**src/rtl/ws2812_encoder.sv**
```systemverilog
// ws2812_encoder: serialises 24-bit GRB pixels into the WS2812 one-wire waveform,
// with a one-entry holding buffer and a latch period after the last pixel of a frame.
module ws2812_encoder #(
  parameter int T0H_TICKS   = 8,
  parameter int T1H_TICKS   = 16,
  parameter int BIT_TICKS   = 25,
  parameter int RESET_TICKS = 1000
) (
  input  logic        i_clk,
  input  logic        i_reset_n,
  input  logic        i_tick,
  input  logic [23:0] i_pixel,
  input  logic        i_last,
  input  logic        i_valid,
  output logic        o_ready,
  output logic        o_dout,
  output logic        o_busy,
  output logic        o_frame_done,
  output logic        o_underrun
);
  typedef enum logic [1:0] {IDLE, HIGH, LOW, RST} state_t;
  state_t      state, state_n;
  logic [23:0] buf_pix, buf_pix_n, sh, sh_n;
  logic        buf_last, buf_last_n, buf_valid, buf_valid_n, cur_last, cur_last_n;
  logic [4:0]  bits, bits_n;
  logic [9:0]  cnt, cnt_n, txh;
  logic        wr, ld, under_n, done_n;
  always_comb begin
    state_n     = state;
    sh_n        = sh;
    bits_n      = bits;
    cnt_n       = cnt;
    cur_last_n  = cur_last;
    under_n     = 1'b0;
    done_n      = 1'b0;
    ld          = 1'b0;
    wr          = i_valid && o_ready;
    buf_pix_n   = wr ? i_pixel : buf_pix;
    buf_last_n  = wr ? i_last : buf_last;
    buf_valid_n = wr || buf_valid;
    txh         = sh[23] ? 10'(T1H_TICKS) : 10'(T0H_TICKS);
    if (i_tick) begin
      case (state)
        IDLE: ld = buf_valid;
        HIGH: begin
          cnt_n   = cnt + 10'd1;
          state_n = (cnt == txh - 10'd1) ? LOW : HIGH;
        end
        LOW: begin
          cnt_n = cnt + 10'd1;
          if (cnt == 10'(BIT_TICKS - 1)) begin
            if (bits != 5'd0) begin
              sh_n    = sh << 1;
              bits_n  = bits - 5'd1;
              cnt_n   = '0;
              state_n = HIGH;
            end else if (cur_last) begin
              cnt_n   = '0;
              state_n = RST;
            end else if (buf_valid) begin
              ld = 1'b1;
            end else begin
              under_n = 1'b1;
              state_n = IDLE;
            end
          end
        end
        RST: begin
          cnt_n   = cnt + 10'd1;
          done_n  = cnt == 10'(RESET_TICKS - 1);
          state_n = done_n ? IDLE : RST;
        end
      endcase
    end
    // o_ready is low whenever buf_valid is set, so a load never races a write
    if (ld) begin
      sh_n        = buf_pix;
      cur_last_n  = buf_last;
      bits_n      = 5'd23;
      cnt_n       = '0;
      state_n     = HIGH;
      buf_valid_n = 1'b0;
    end
  end
  always_ff @(posedge i_clk or negedge i_reset_n) begin
    if (!i_reset_n) begin
      state        <= IDLE;
      buf_pix      <= '0;
      buf_last     <= 1'b0;
      buf_valid    <= 1'b0;
      sh           <= '0;
      bits         <= '0;
      cnt          <= '0;
      cur_last     <= 1'b0;
      o_ready      <= 1'b1;
      o_dout       <= 1'b0;
      o_busy       <= 1'b0;
      o_frame_done <= 1'b0;
      o_underrun   <= 1'b0;
    end else begin
      state        <= state_n;
      buf_pix      <= buf_pix_n;
      buf_last     <= buf_last_n;
      buf_valid    <= buf_valid_n;
      sh           <= sh_n;
      bits         <= bits_n;
      cnt          <= cnt_n;
      cur_last     <= cur_last_n;
      o_ready      <= !buf_valid_n;
      o_dout       <= state_n == HIGH;
      o_busy       <= state_n != IDLE;
      o_frame_done <= done_n;
      o_underrun   <= under_n;
    end
  end
endmodule

```
**config.mk**
```make
export PLATFORM = ihp-sg13g2
export DESIGN_NAME = ws2812_encoder
export DESIGN_NICKNAME = d
export VERILOG_FILES = /design/src/rtl/ws2812_encoder.sv
export SDC_FILE = /design/constraint.sdc
export NUM_CORES = 1
export LEC_CHECK = 0
export BUFFER_PORTS_ARGS = -buffer_cell sg13g2_buf_4
export CORE_MARGIN = 17
export CORE_UTILIZATION = 55
export DETAILED_ROUTE_END_ITERATION = 8
export GPL_TIMING_DRIVEN = 0
export PLACE_DENSITY_LB_ADDON = 0.05
export SYNTH_ARGS = -nofsm -noshare
export SYNTH_HDL_FRONTEND = slang
export SYNTH_SLANG_ARGS = --single-unit
```
**constraint.sdc**
```tcl
create_clock -name i_clk -period 2.6 [get_ports i_clk]
set_input_delay 0.39 -clock i_clk [delete_from_list [all_inputs] [get_ports i_clk]]
set_output_delay 0.39 -clock i_clk [all_outputs]
set_load 0.005 [all_outputs]
```
==> impl_metrics.json, run 1 <==
{
  "arrival_ns": 2.15,
  "cts_tree": "done",
  "cts_resized": 0,
  "total_switching_power_w": 0.0007665,
  "iter_0_drt_violations": 129,
  "dpl_cell_area_mm2": 0.006806,
  "grt_setup_unrepaired": "no",
  "synthDistinctLibCells": 27,
  "antenna_found_initial": 0,
  "core-area_mm2": 0.01078,
  "drv_fanout": 1,
  "globalRouteOverflowTotal": 0,
  "power_density_mw_per_mm2": 543.3,
  "row_count": 27,
  "first_global_vias": 2388,
  "die_h_um": 140.0,
  "critical_path.startpoint": "cnt[4]",
  "layout.core_utilization": 0.6714,
  "cts_setup_buffers": 0,
  "start_util": 0.5729,
  "setup_total_negative_slack_ns": 0,
  "max-vdd-ir-drop_v": 0.004255,
  "synth.ff_latch_count": 73,
  "globalRouteTotalUtil": 0.06782,
  "wl_mm": 8.782,
  "first_pass_grt_wire_length_mm": 14.64,
  "clockBufferDepth": 2,
  "total_of_warnings_raised_by_yosys": 1,
  "finalInstanceArea_mm2": 0.007236,
  "insertedDiodeCount": 0,
  "globalplace.congestion": 0.4766,
  "maxCapViolations": 0,
  "holdCritPathClass": "in -> reg",
  "routed_via_density": 6.029,
  "synth_area_mm2": 0.006174,
  "synth-seq-area-share": 0.5792,
  "hpwl_mm": 6.569,
  "grt_start_max_net_pins": 17,
  "finish.net_count": 369,
  "cts_htree_levels": 4,
  "die-area_mm2": 0.01959,
  "ff2ff_path_depth": 11,
  "worstMarginPinSlew_ns": 0.2600,
  "share_comb_of_total_power": 0.195,
  "maxSlewHeadroom": 0.8963,
  "wirelength_metal2_mm": 4.646,
  "final_min_period_over_clock_period": 0.7419,
  "cts_hold_repair.buffers": 0,
  "finalHoldViolCount": 0,
  "ios": 34,
  "cts-buffers-inserted": 17,
  "clock_latency_ns": 0.33,
  "f_max_mhz": 518.4,
  "drive_gt1_frac": 0.1855,
  "clock_power_share": 0.196,
  "x_dimension_of_the_die_um": 140.0,
  "mappedNetlistNets": 295,
  "leakage_nw": 275.0,
  "tap-cell-count": 0,
  "dr.pass1.iters": 4,
  "min_path_cells": 2,
  "syn_to_final_growth_pct": 17.19,
  "postRouteAntennaNets": 0,
  "clock-root-buffer": "buf_4",
  "crit-reg2reg-launch": "cnt[4]",
  "critPathCaptureType": "flop",
  "rrSetupSlack_ns": 0.67,
  "route.vias.total": 2080,
  "timing.final.crit_period_ns": 1.929,
  "failed_checks": "max-fanout violations",
  "worst-path-max-fanout": 8,
  "crit_end": "bits[4]",
  "postSynthCellCount": 266,
  "switching_share": 0.1950,
  "count_of_unresolved_drc_violations_after_routing": 0,
  "final.hold.worst_slack_ns": 0.2438,
  "startpoint_type": "flop",
  "regToRegEndpoint": "bits[4]",
  "maxSlewViolCount": 0,
  "dpl_worst_slack_ns": 0.6627,
  "worst_slack_ns": 0.6710,
  "routedWlPerCell_um": 25.46,
  "clock_sinks": 73,
  "synth.avg_cell_area_um2": 23.21,
  "wl_metal4_um": 85,
  "metal3_length_mm": 4.050,
  "outcome": "complete, but fails checks",
  "fill_cells": 489,
  "portBuffers": 32,
  "timing.critical_path.required_ns": 2.82,
  "p_int_w": 0.003164,
  "power.sequential.fraction": 0.609,
  "clkSlewWorstSetupHoldPaths_ns": 0.03,
  "skew_ns": 0.002705,
  "timing.setup.critical_path_class": "reg -> reg",
  "setup_viol_count_final": 0
}
## cell usage after synthesis (all sizes together)
cell	instances	area, µm²
dfrbpq	73	3576
mux2	72	1306
nand2	15	108.9
nor2	15	108.9
buf	13	232.2
o21ai	9	81.65
nor3	8	79.83
xor2	8	116.1
nand2b	7	63.50
nor2b	7	67.13
a21oi	6	59.88
nand3	6	54.43
nand3b	6	76.20
a22oi	4	43.39
inv	4	21.77
or2	4	36.29
nor4	3	65.32
xnor2	2	29.03
a21o	1	12.70
and2	1	9.072
and4	1	14.52
nand4	1	10.89
## layout make-up
| class | count | area, µm² | share of cell area |
|---|---|---|---|
| multi-input cells | 176 | 2344 | 0.3240 |
| repair buffers | 55 | 631.4 | 0.08726 |
| inverters | 4 | 21.77 | 0.003009 |
| flip-flops and latches | 73 | 3576 | 0.4942 |
| clock inverters | 7 | 38.10 | 0.005266 |
| plain buffers | 13 | 232.2 | 0.03210 |
| clock buffers | 17 | 391.9 | 0.05416 |
## cells by family after synthesis
logic type | share of synthesized area
flip-flops | 0.5792
buffers and inverters | 0.04114
AND/OR/NAND/NOR | 0.1126
multiplexers | 0.2116
AO/OA/AOI/OAI | 0.03201
XOR/XNOR | 0.02351
## per-stage QoR
step	total power [W]	cells
6_report	0.003931	345
5_1_grt	0.004128	345
4_1_cts	0.003966	345
3_5_place_dp	0.003186	321
3_3_place_gp	0.003136	298
2_1_floorplan	0.002964	266
## layer usage
metal	vias to the layer above	GRT usage	part of all wire
Metal1	1153	-	-
Metal5	-	0	0
Metal3	17	0.1123	0.46
Metal4	0	0.0002369	0.0097
Metal2	910	0.1647	0.53
## state kept, by name, summed over array words and instances, names as in the netlist
register,count
o_dout,1
o_frame_done,1
bits,5
o_underrun,1
cnt,10
buf_pix,24
o_busy,1
buf_last,1
o_ready,1
sh,24
cur_last,1
state,2
buf_valid,1
## cells in the final DEF, fill, tap and decap left out, drive strengths merged
| cell | n |
|---|---|
| xor2 | 8 |
| buf | 85 |
| inv | 11 |
| nor3 | 8 |
| nand4 | 1 |
| dfrbpq | 73 |
| o21ai | 9 |
| nand3b | 6 |
| nand3 | 6 |
| nor2 | 15 |
| nand2b | 7 |
| nor4 | 3 |
| and2 | 1 |
| nor2b | 7 |
| xnor2 | 2 |
| or2 | 4 |
| mux2 | 72 |
| a22oi | 4 |
| and4 | 1 |
| a21oi | 6 |
| a21o | 1 |
| nand2 | 15 |
## worst max-delay path: stages (launching register included)
cell      delay (ns)
dfrbpq_1        0.19
buf_8           0.07
buf_1           0.14
nand2b_1        0.10
nor4_2          0.18
nand3b_1        0.18
a21oi_2         0.19
buf_8           0.12
buf_1           0.22
buf_8           0.14
buf_1           0.18
nand2b_1        0.11
## power by group through the flow
stage / clock, W / sequential [W] / combinational (W)
after floorplan: 0 / 0.00235 / 0.000614
after global placement: 0 / 0.00241 / 0.000730
after detailed placement: 0 / 0.00242 / 0.000768
after CTS: 0.000789 / 0.00240 / 0.000773
after global routing: 0.000834 / 0.00245 / 0.000845
final: 0.000770 / 0.00240 / 0.000765
## worst min-delay path by stage
stage | slack [ns] | from | endpoint
2_1_floorplan | 0.26 | buf_pix[0] | sh[0]
3_3_place_gp | 0.28 | buf_pix[0] | sh[0]
3_5_place_dp | 0.29 | buf_pix[0] | sh[0]
4_1_cts | 0.23 | i_pixel[5] | buf_pix[5]
5_1_grt | 0.21 | i_pixel[4] | buf_pix[4]
6_report | 0.24 | i_pixel[2] | buf_pix[2]
Note: power is estimated with default switching activity, not from simulation.
==> inputs of run 2 (changes only) <==
==> constraint.sdc (replaced) <==
create_clock -name i_clk -period 1.88 [get_ports i_clk]
set_input_delay 0.282 -clock i_clk [delete_from_list [all_inputs] [get_ports i_clk]]
set_output_delay 0.282 -clock i_clk [all_outputs]
set_load 0.005 [all_outputs]
==> run 2 against run 1 <==
Against the previous run:
- the run still ends with max-fanout violations unresolved
- clock power grew 39%
- utilization hardly changed
- register-to-register slack worse by 0.53 ns
- largest cell class unchanged
- largest power group unchanged
- highest routed layer unchanged
==> impl_metrics.json, run 2 (same netlist as run 1, synthesis figures left out) <==
{
  "outcome": "complete, but fails checks",
  "failed_checks": "max-fanout violations",
  "metal3_length_mm": 4.059,
  "cts_htree_levels": 4,
  "dr.pass1.iters": 4,
  "row_count": 27,
  "first_pass_grt_wire_length_mm": 14.64,
  "iter_0_drt_violations": 134,
  "startpoint_type": "flop",
  "grt_setup_unrepaired": "no",
  "placed_cells_incl_taps": 321,
  "globalplace.congestion": 0.4766,
  "biggestRegsByFlops": "buf_pix: 24 flops, sh: 24 flops, cnt: 10 flops",
  "portBuffers": 32,
  "routedWlPerCell_um": 25.48,
  "cts_setup_buffers": 0,
  "cts_hold_repair.buffers": 0,
  "cts-buffers-inserted": 17,
  "ios": 34,
  "clockBufferDepth": 2,
  "worstMarginPinSlew_ns": 0.2600,
  "skew_ns": 0.002806,
  "first_global_vias": 2388,
  "worst_slack_ns": 0.1383,
  "mostFrequentLayoutCells": "dfrbpq_1, mux2_1, buf_4, buf_1, buf_8",
  "die_h_um": 140.0,
  "clock-root-buffer": "buf_4",
  "leading_cell_type_in_the_layout_fill_and_taps_excluded": "dfrbpq_1",
  "hpwl_mm": 6.569,
  "critPathCaptureType": "flop",
  "globalRouteOverflowTotal": 0,
  "insertedDiodeCount": 0,
  "antenna_found_initial": 0,
  "wl_mm": 8.790,
  "tap-cell-count": 0,
  "dpl_worst_slack_ns": -0.04850,
  "rrSetupSlack_ns": 0.14,
  "grt_start_max_net_pins": 17,
  "wirelength_metal2_mm": 4.648,
  "drv_fanout": 1,
  "timing.setup.critical_path_class": "reg -> reg",
  "min_path_cells": 2,
  "final_min_period_over_clock_period": 0.9264,
  "maxSlewHeadroom": 0.8963,
  "globalRouteTotalUtil": 0.06782,
  "start_util": 0.5729,
  "leakage_nw": 274.8,
  "arrival_ns": 1.96,
  "max-vdd-ir-drop_v": 0.005880,
  "instances_no_fill": 345,
  "routed_via_density": 6.046,
  "holdCritPathClass": "in -> reg",
  "finish.net_count": 369,
  "worst-path-max-fanout": 8,
  "power_density_mw_per_mm2": 751.3,
  "maxSlewViolCount": 0,
  "total_power_w": 0.005439,
  "wl_metal4_um": 81,
  "ff2ff_path_depth": 11,
  "route.vias.total": 2086,
  "clock_sinks": 73,
  "cts_tree": "done",
  "clkSlewWorstSetupHoldPaths_ns": 0.03,
  "timing.critical_path.required_ns": 2.10,
  "finalHoldViolCount": 0,
  "core-area_mm2": 0.01078,
  "setup_viol_count_final": 0,
  "x_dimension_of_the_die_um": 140.0,
  "clock_latency_ns": 0.33,
  "f_max_mhz": 574.2,
  "drive_gt1_frac": 0.1913,
  "maxCapViolations": 0,
  "timing.final.crit_period_ns": 1.742,
  "count_of_unresolved_drc_violations_after_routing": 0,
  "postRouteAntennaNets": 0,
  "syn_to_final_growth_pct": 17.25,
  "die-area_mm2": 0.01959
}
## run 2: changes by cell type in the layout (fill, tap and decap cells not counted)
cell	delta
buf_2	+2
buf_1	-2
## run 2: per-stage QoR
step,cell area [µm²],setup TNS [ns],util,hold WS (ns)
2_1_floorplan,6174,0,-,0.2619
3_3_place_gp,6639,0,0.6160,0.2842
3_5_place_dp,6806,-0.2365,0.6315,0.2901
4_1_cts,7238,0,0.6715,0.1213
5_1_grt,7239,0,0.6717,0.1058
6_report,7239,0,0.6717,0.1352
## run 2: power breakdown
| part | switching [W] | internal (W) |
|---|---|---|
| clock | 0.000414 | 0.000652 |
| sequential | 0.000274 | 0.00304 |
| combinational | 0.000374 | 0.000685 |
| total | 0.00106 | 0.00438 |
## run 2: final cells by class
type                            instances  area (µm²)
Buffer                                 13       232.2
Fill cell                             490        3538
Inverter                                4       21.77
Sequential cell                        73        3576
Clock inverter                          7       38.10
Clock buffer                           17       391.9
Multi-Input combinational cell        176        2344
Timing Repair Buffer                   55       635.0
## run 2: final timing paths
kind                             from           to
min reg2reg                buf_pix[0]        sh[0]
max reg2reg                    cnt[4]      bits[4]
min                        i_pixel[2]   buf_pix[2]
max in group asynchronous   i_reset_n  buf_pix[21]
max                            cnt[4]      bits[4]
min in group asynchronous   i_reset_n       cnt[1]
## run 2: per-layer routing
layer / vias up / global-route usage / share of wire
Metal4: 0 / 0.0002369 / 0.0092
Metal5: - / 0 / 0
Metal3: 17 / 0.1123 / 0.46
Metal1: 1151 / - / -
Metal2: 918 / 0.1647 / 0.53
## run 2: repair_timing
| item | in CTS | in global routing |
|---|---|---|
| gates resized for setup | 1 | 1 |
| pin swaps | 0 | 1 |
| endpoints found under the hold margin | 0 | 0 |
| endpoints found under the setup margin | 9 | 9 |
| gates cloned | 0 | 0 |
## run 2: worst max-delay path: stages, from the launching register on
cell and delay (ns):
dfrbpq_1 0.19, buf_8 0.07, buf_1 0.14, nand2b_1 0.10
nor4_2 0.18, nand3b_1 0.18, a21oi_2 0.18, buf_8 0.12
buf_2 0.15, buf_8 0.11, buf_2 0.12, nand2b_1 0.09
==> inputs of run 3 (changes only) <==
--- a/config.mk
+++ b/config.mk
@@ -5,12 +5,12 @@
 export SDC_FILE = /design/constraint.sdc
 export NUM_CORES = 1
 export LEC_CHECK = 0
+export ABC_AREA = 1
 export BUFFER_PORTS_ARGS = -buffer_cell sg13g2_buf_4
-export CORE_MARGIN = 17
 export CORE_UTILIZATION = 55
 export DETAILED_ROUTE_END_ITERATION = 8
 export GPL_TIMING_DRIVEN = 0
-export PLACE_DENSITY_LB_ADDON = 0.05
+export PLACE_DENSITY = 0.77
 export SYNTH_ARGS = -nofsm -noshare
 export SYNTH_HDL_FRONTEND = slang
 export SYNTH_SLANG_ARGS = --single-unit
==> run 3 against run 2 <==
Against the previous run:
- the run still ends with max-fanout violations unresolved
- cell count rose by 30%
- via count increased by 25%
- sequential power is 4% lower
- critical endpoint is now sh[0]
- die area is 2.6% higher
- wire length up 17%
- global-route usage rose by 0.87 points
- synthesized area is 1.5% higher
- power fell by 3.4%
- synthesized cell count up 37%
- critical path depth is 1 higher
==> impl_metrics.json, run 3 <==
{
  "synth_most_common_cell": "nand2_1",
  "tap-cell-count": 0,
  "worst-path-max-fanout": 8,
  "final.hold.worst_slack_ns": 0.1330,
  "skew_ns": 0.004358,
  "cts_hold_repair.buffers": 0,
  "arrival_ns": 1.87,
  "f_max_mhz": 605.6,
  "synth_area_leaders": "dfrbpq_1, nand2_1, mux2_1, nor2b_1, nand3_1",
  "timing.setup.critical_path_class": "reg -> reg",
  "wl_metal4_um": 207,
  "leading_cell_type_in_the_layout_fill_and_taps_excluded": "nand2_1",
  "rrSetupSlack_ns": 0.23,
  "total_of_warnings_raised_by_yosys": 1,
  "cts_resized": 0,
  "crit-reg2reg-launch": "bits[0]",
  "antenna_found_initial": 0,
  "start_util": 0.5789,
  "synthDistinctLibCells": 27,
  "outcome": "complete, but fails checks",
  "cts_htree_levels": 4,
  "ios": 34,
  "count_of_unresolved_drc_violations_after_routing": 0,
  "finish.net_count": 473,
  "clockBufferDepth": 2,
  "final_min_period_over_clock_period": 0.8784,
  "metal3_length_mm": 4.535,
  "first_global_vias": 2730,
  "synth.avg_cell_area_um2": 17.17,
  "biggestRegsByFlops": "buf_pix: 24 flops, sh: 24 flops, cnt: 10 flops",
  "cts_tree": "done",
  "clock_sinks": 73,
  "setup_viol_count_final": 0,
  "die_h_um": 141.7,
  "regToRegEndpoint": "sh[0]",
  "yosys.area.top_type_share": 0.5706,
  "wirelength_metal2_mm": 5.513,
  "netlist_top_cells_count": "nand2_1, dfrbpq_1, nor2b_1, nand3_1, nor2_1",
  "failed_checks": "max-fanout violations",
  "synth-seq-area-share": 0.5706,
  "mappedNetlistNets": 394,
  "globalRouteTotalUtil": 0.07653,
  "power_density_mw_per_mm2": 712.6,
  "maxSlewHeadroom": 0.9006,
  "postSynthCellCount": 365,
  "postRouteAntennaNets": 0,
  "routedWlPerCell_um": 22.84,
  "maxCapViolations": 0,
  "setup_total_negative_slack_ns": 0,
  "die-area_mm2": 0.02009,
  "cts-buffers-inserted": 17,
  "ys_dominant_reg_cell": "dfrbpq_1",
  "ff2ff_path_depth": 12,
  "mostFrequentLayoutCells": "nand2_1, dfrbpq_1, nor2b_1, buf_4, buf_1",
  "worstMarginPinSlew_ns": 0.2492,
  "wl_mm": 10.26,
  "worst_hold_path.endpoint": "buf_pix[14]",
  "routed_via_density": 5.817,
  "grt_setup_unrepaired": "no",
  "critPathCaptureType": "flop",
  "holdCritPathClass": "in -> reg",
  "maxSlewViolCount": 0,
  "synth.ff_latch_count": 73,
  "startpoint_type": "flop",
  "clock_latency_ns": 0.34,
  "route.top_layer_used": "Metal4",
  "syn_to_final_growth_pct": 17.63,
  "drive_gt1_frac": 0.1537,
  "finalHoldViolCount": 0,
  "min_path_cells": 2,
  "core-area_mm2": 0.01083,
  "max-vdd-ir-drop_v": 0.008873,
  "insertedDiodeCount": 0,
  "timing.final.crit_period_ns": 1.651,
  "grt_start_max_net_pins": 17,
  "clkSlewWorstSetupHoldPaths_ns": 0.03,
  "cts_setup_buffers": 0,
  "globalplace.congestion": 0.4707,
  "portBuffers": 33,
  "hpwl_mm": 7.679,
  "iter_0_drt_violations": 154,
  "globalRouteOverflowTotal": 0,
  "x_dimension_of_the_die_um": 141.7,
  "clock-root-buffer": "buf_4",
  "drv_fanout": 1,
  "leakage_nw": 269.8,
  "dr.pass1.iters": 4,
  "synth_area_mm2": 0.006267,
  "first_pass_grt_wire_length_mm": 17.10,
  "row_count": 27,
  "route.vias.total": 2612,
  "hold_path.startpoint": "i_pixel[14]",
  "synthDominantAreaCellType": "dfrbpq_1",
  "timing.critical_path.required_ns": 2.10
}
## run 3: cell count changes after synthesis, moves of 5 or more
| cell | delta |
|---|---|
| nor2_1 | +11 |
| nand3_1 | +26 |
| xor2_1 | -7 |
| nand2_1 | +69 |
| o21ai_1 | -6 |
| inv_1 | +14 |
| mux2_1 | -48 |
| buf_8 | -7 |
| nor2b_1 | +41 |
| buf_2 | +5 |
## run 3: worst max path at each step
stage / start / end / cells past startpoint
after global routing: bits[0] / sh[0] / 12
after CTS: bits[0] / sh[23] / 12
after floorplan: cnt[4] / sh[10] / 10
after global placement: i_tick / cnt[9] / 7
final: bits[0] / sh[0] / 12
after detailed placement: bits[0] / sh[23] / 12
## run 3: metal layers
layer	vias to the layer above	track usage
Metal4	0	0.001389
Metal5	-	0
Metal1	1397	-
Metal3	46	0.1178
Metal2	1169	0.1961
## run 3: worst max-delay path: stages (launching register included)
cell and delay, ns:
dfrbpq_1 0.20, nor3_2 0.10, nand2_1 0.10, nor3_1 0.20, nand2_1 0.11, nand2_1 0.07, nand2_2 0.07, buf_4 0.09
buf_1 0.16, inv_2 0.08, buf_1 0.21, nand2_1 0.09, nand2_1 0.05
## run 3: area by class of cell
type                            count  area (µm²)
Sequential cell                    73        3576
Fill cell                         500        3455
Inverter                           19       105.2
Clock buffer                       17       391.9
Clock inverter                      7       38.10
Buffer                             14       141.5
Multi-Input combinational cell    259        2444
Timing Repair Buffer               60       675.0
## run 3: cells by family after synthesis
kind of cell,synth area share
mux,0.06948
buf+inv,0.03937
flops,0.5706
xor+xnor,0.01158
simple gates,0.2907
compound gates,0.01824
## run 3: power by group
part           switching (W)  internal, W
logic               0.000441     0.000570
clock network       0.000411     0.000652
registers           0.000228      0.00295
## run 3: metrics by stage
stage	utilization	total power [W]	std cells	worst slack [ns]	area, µm²
6_report	0.6809	0.005254	449	0.2287	7372
5_1_grt	0.6809	0.005509	449	0.05321	7372
4_1_cts	0.6809	0.005283	449	0.2011	7372
3_5_place_dp	0.6412	0.004208	425	0.2029	6942
3_3_place_gp	0.6231	0.004119	398	0.5263	6746
2_1_floorplan	-	0.003876	365	0.7434	6267
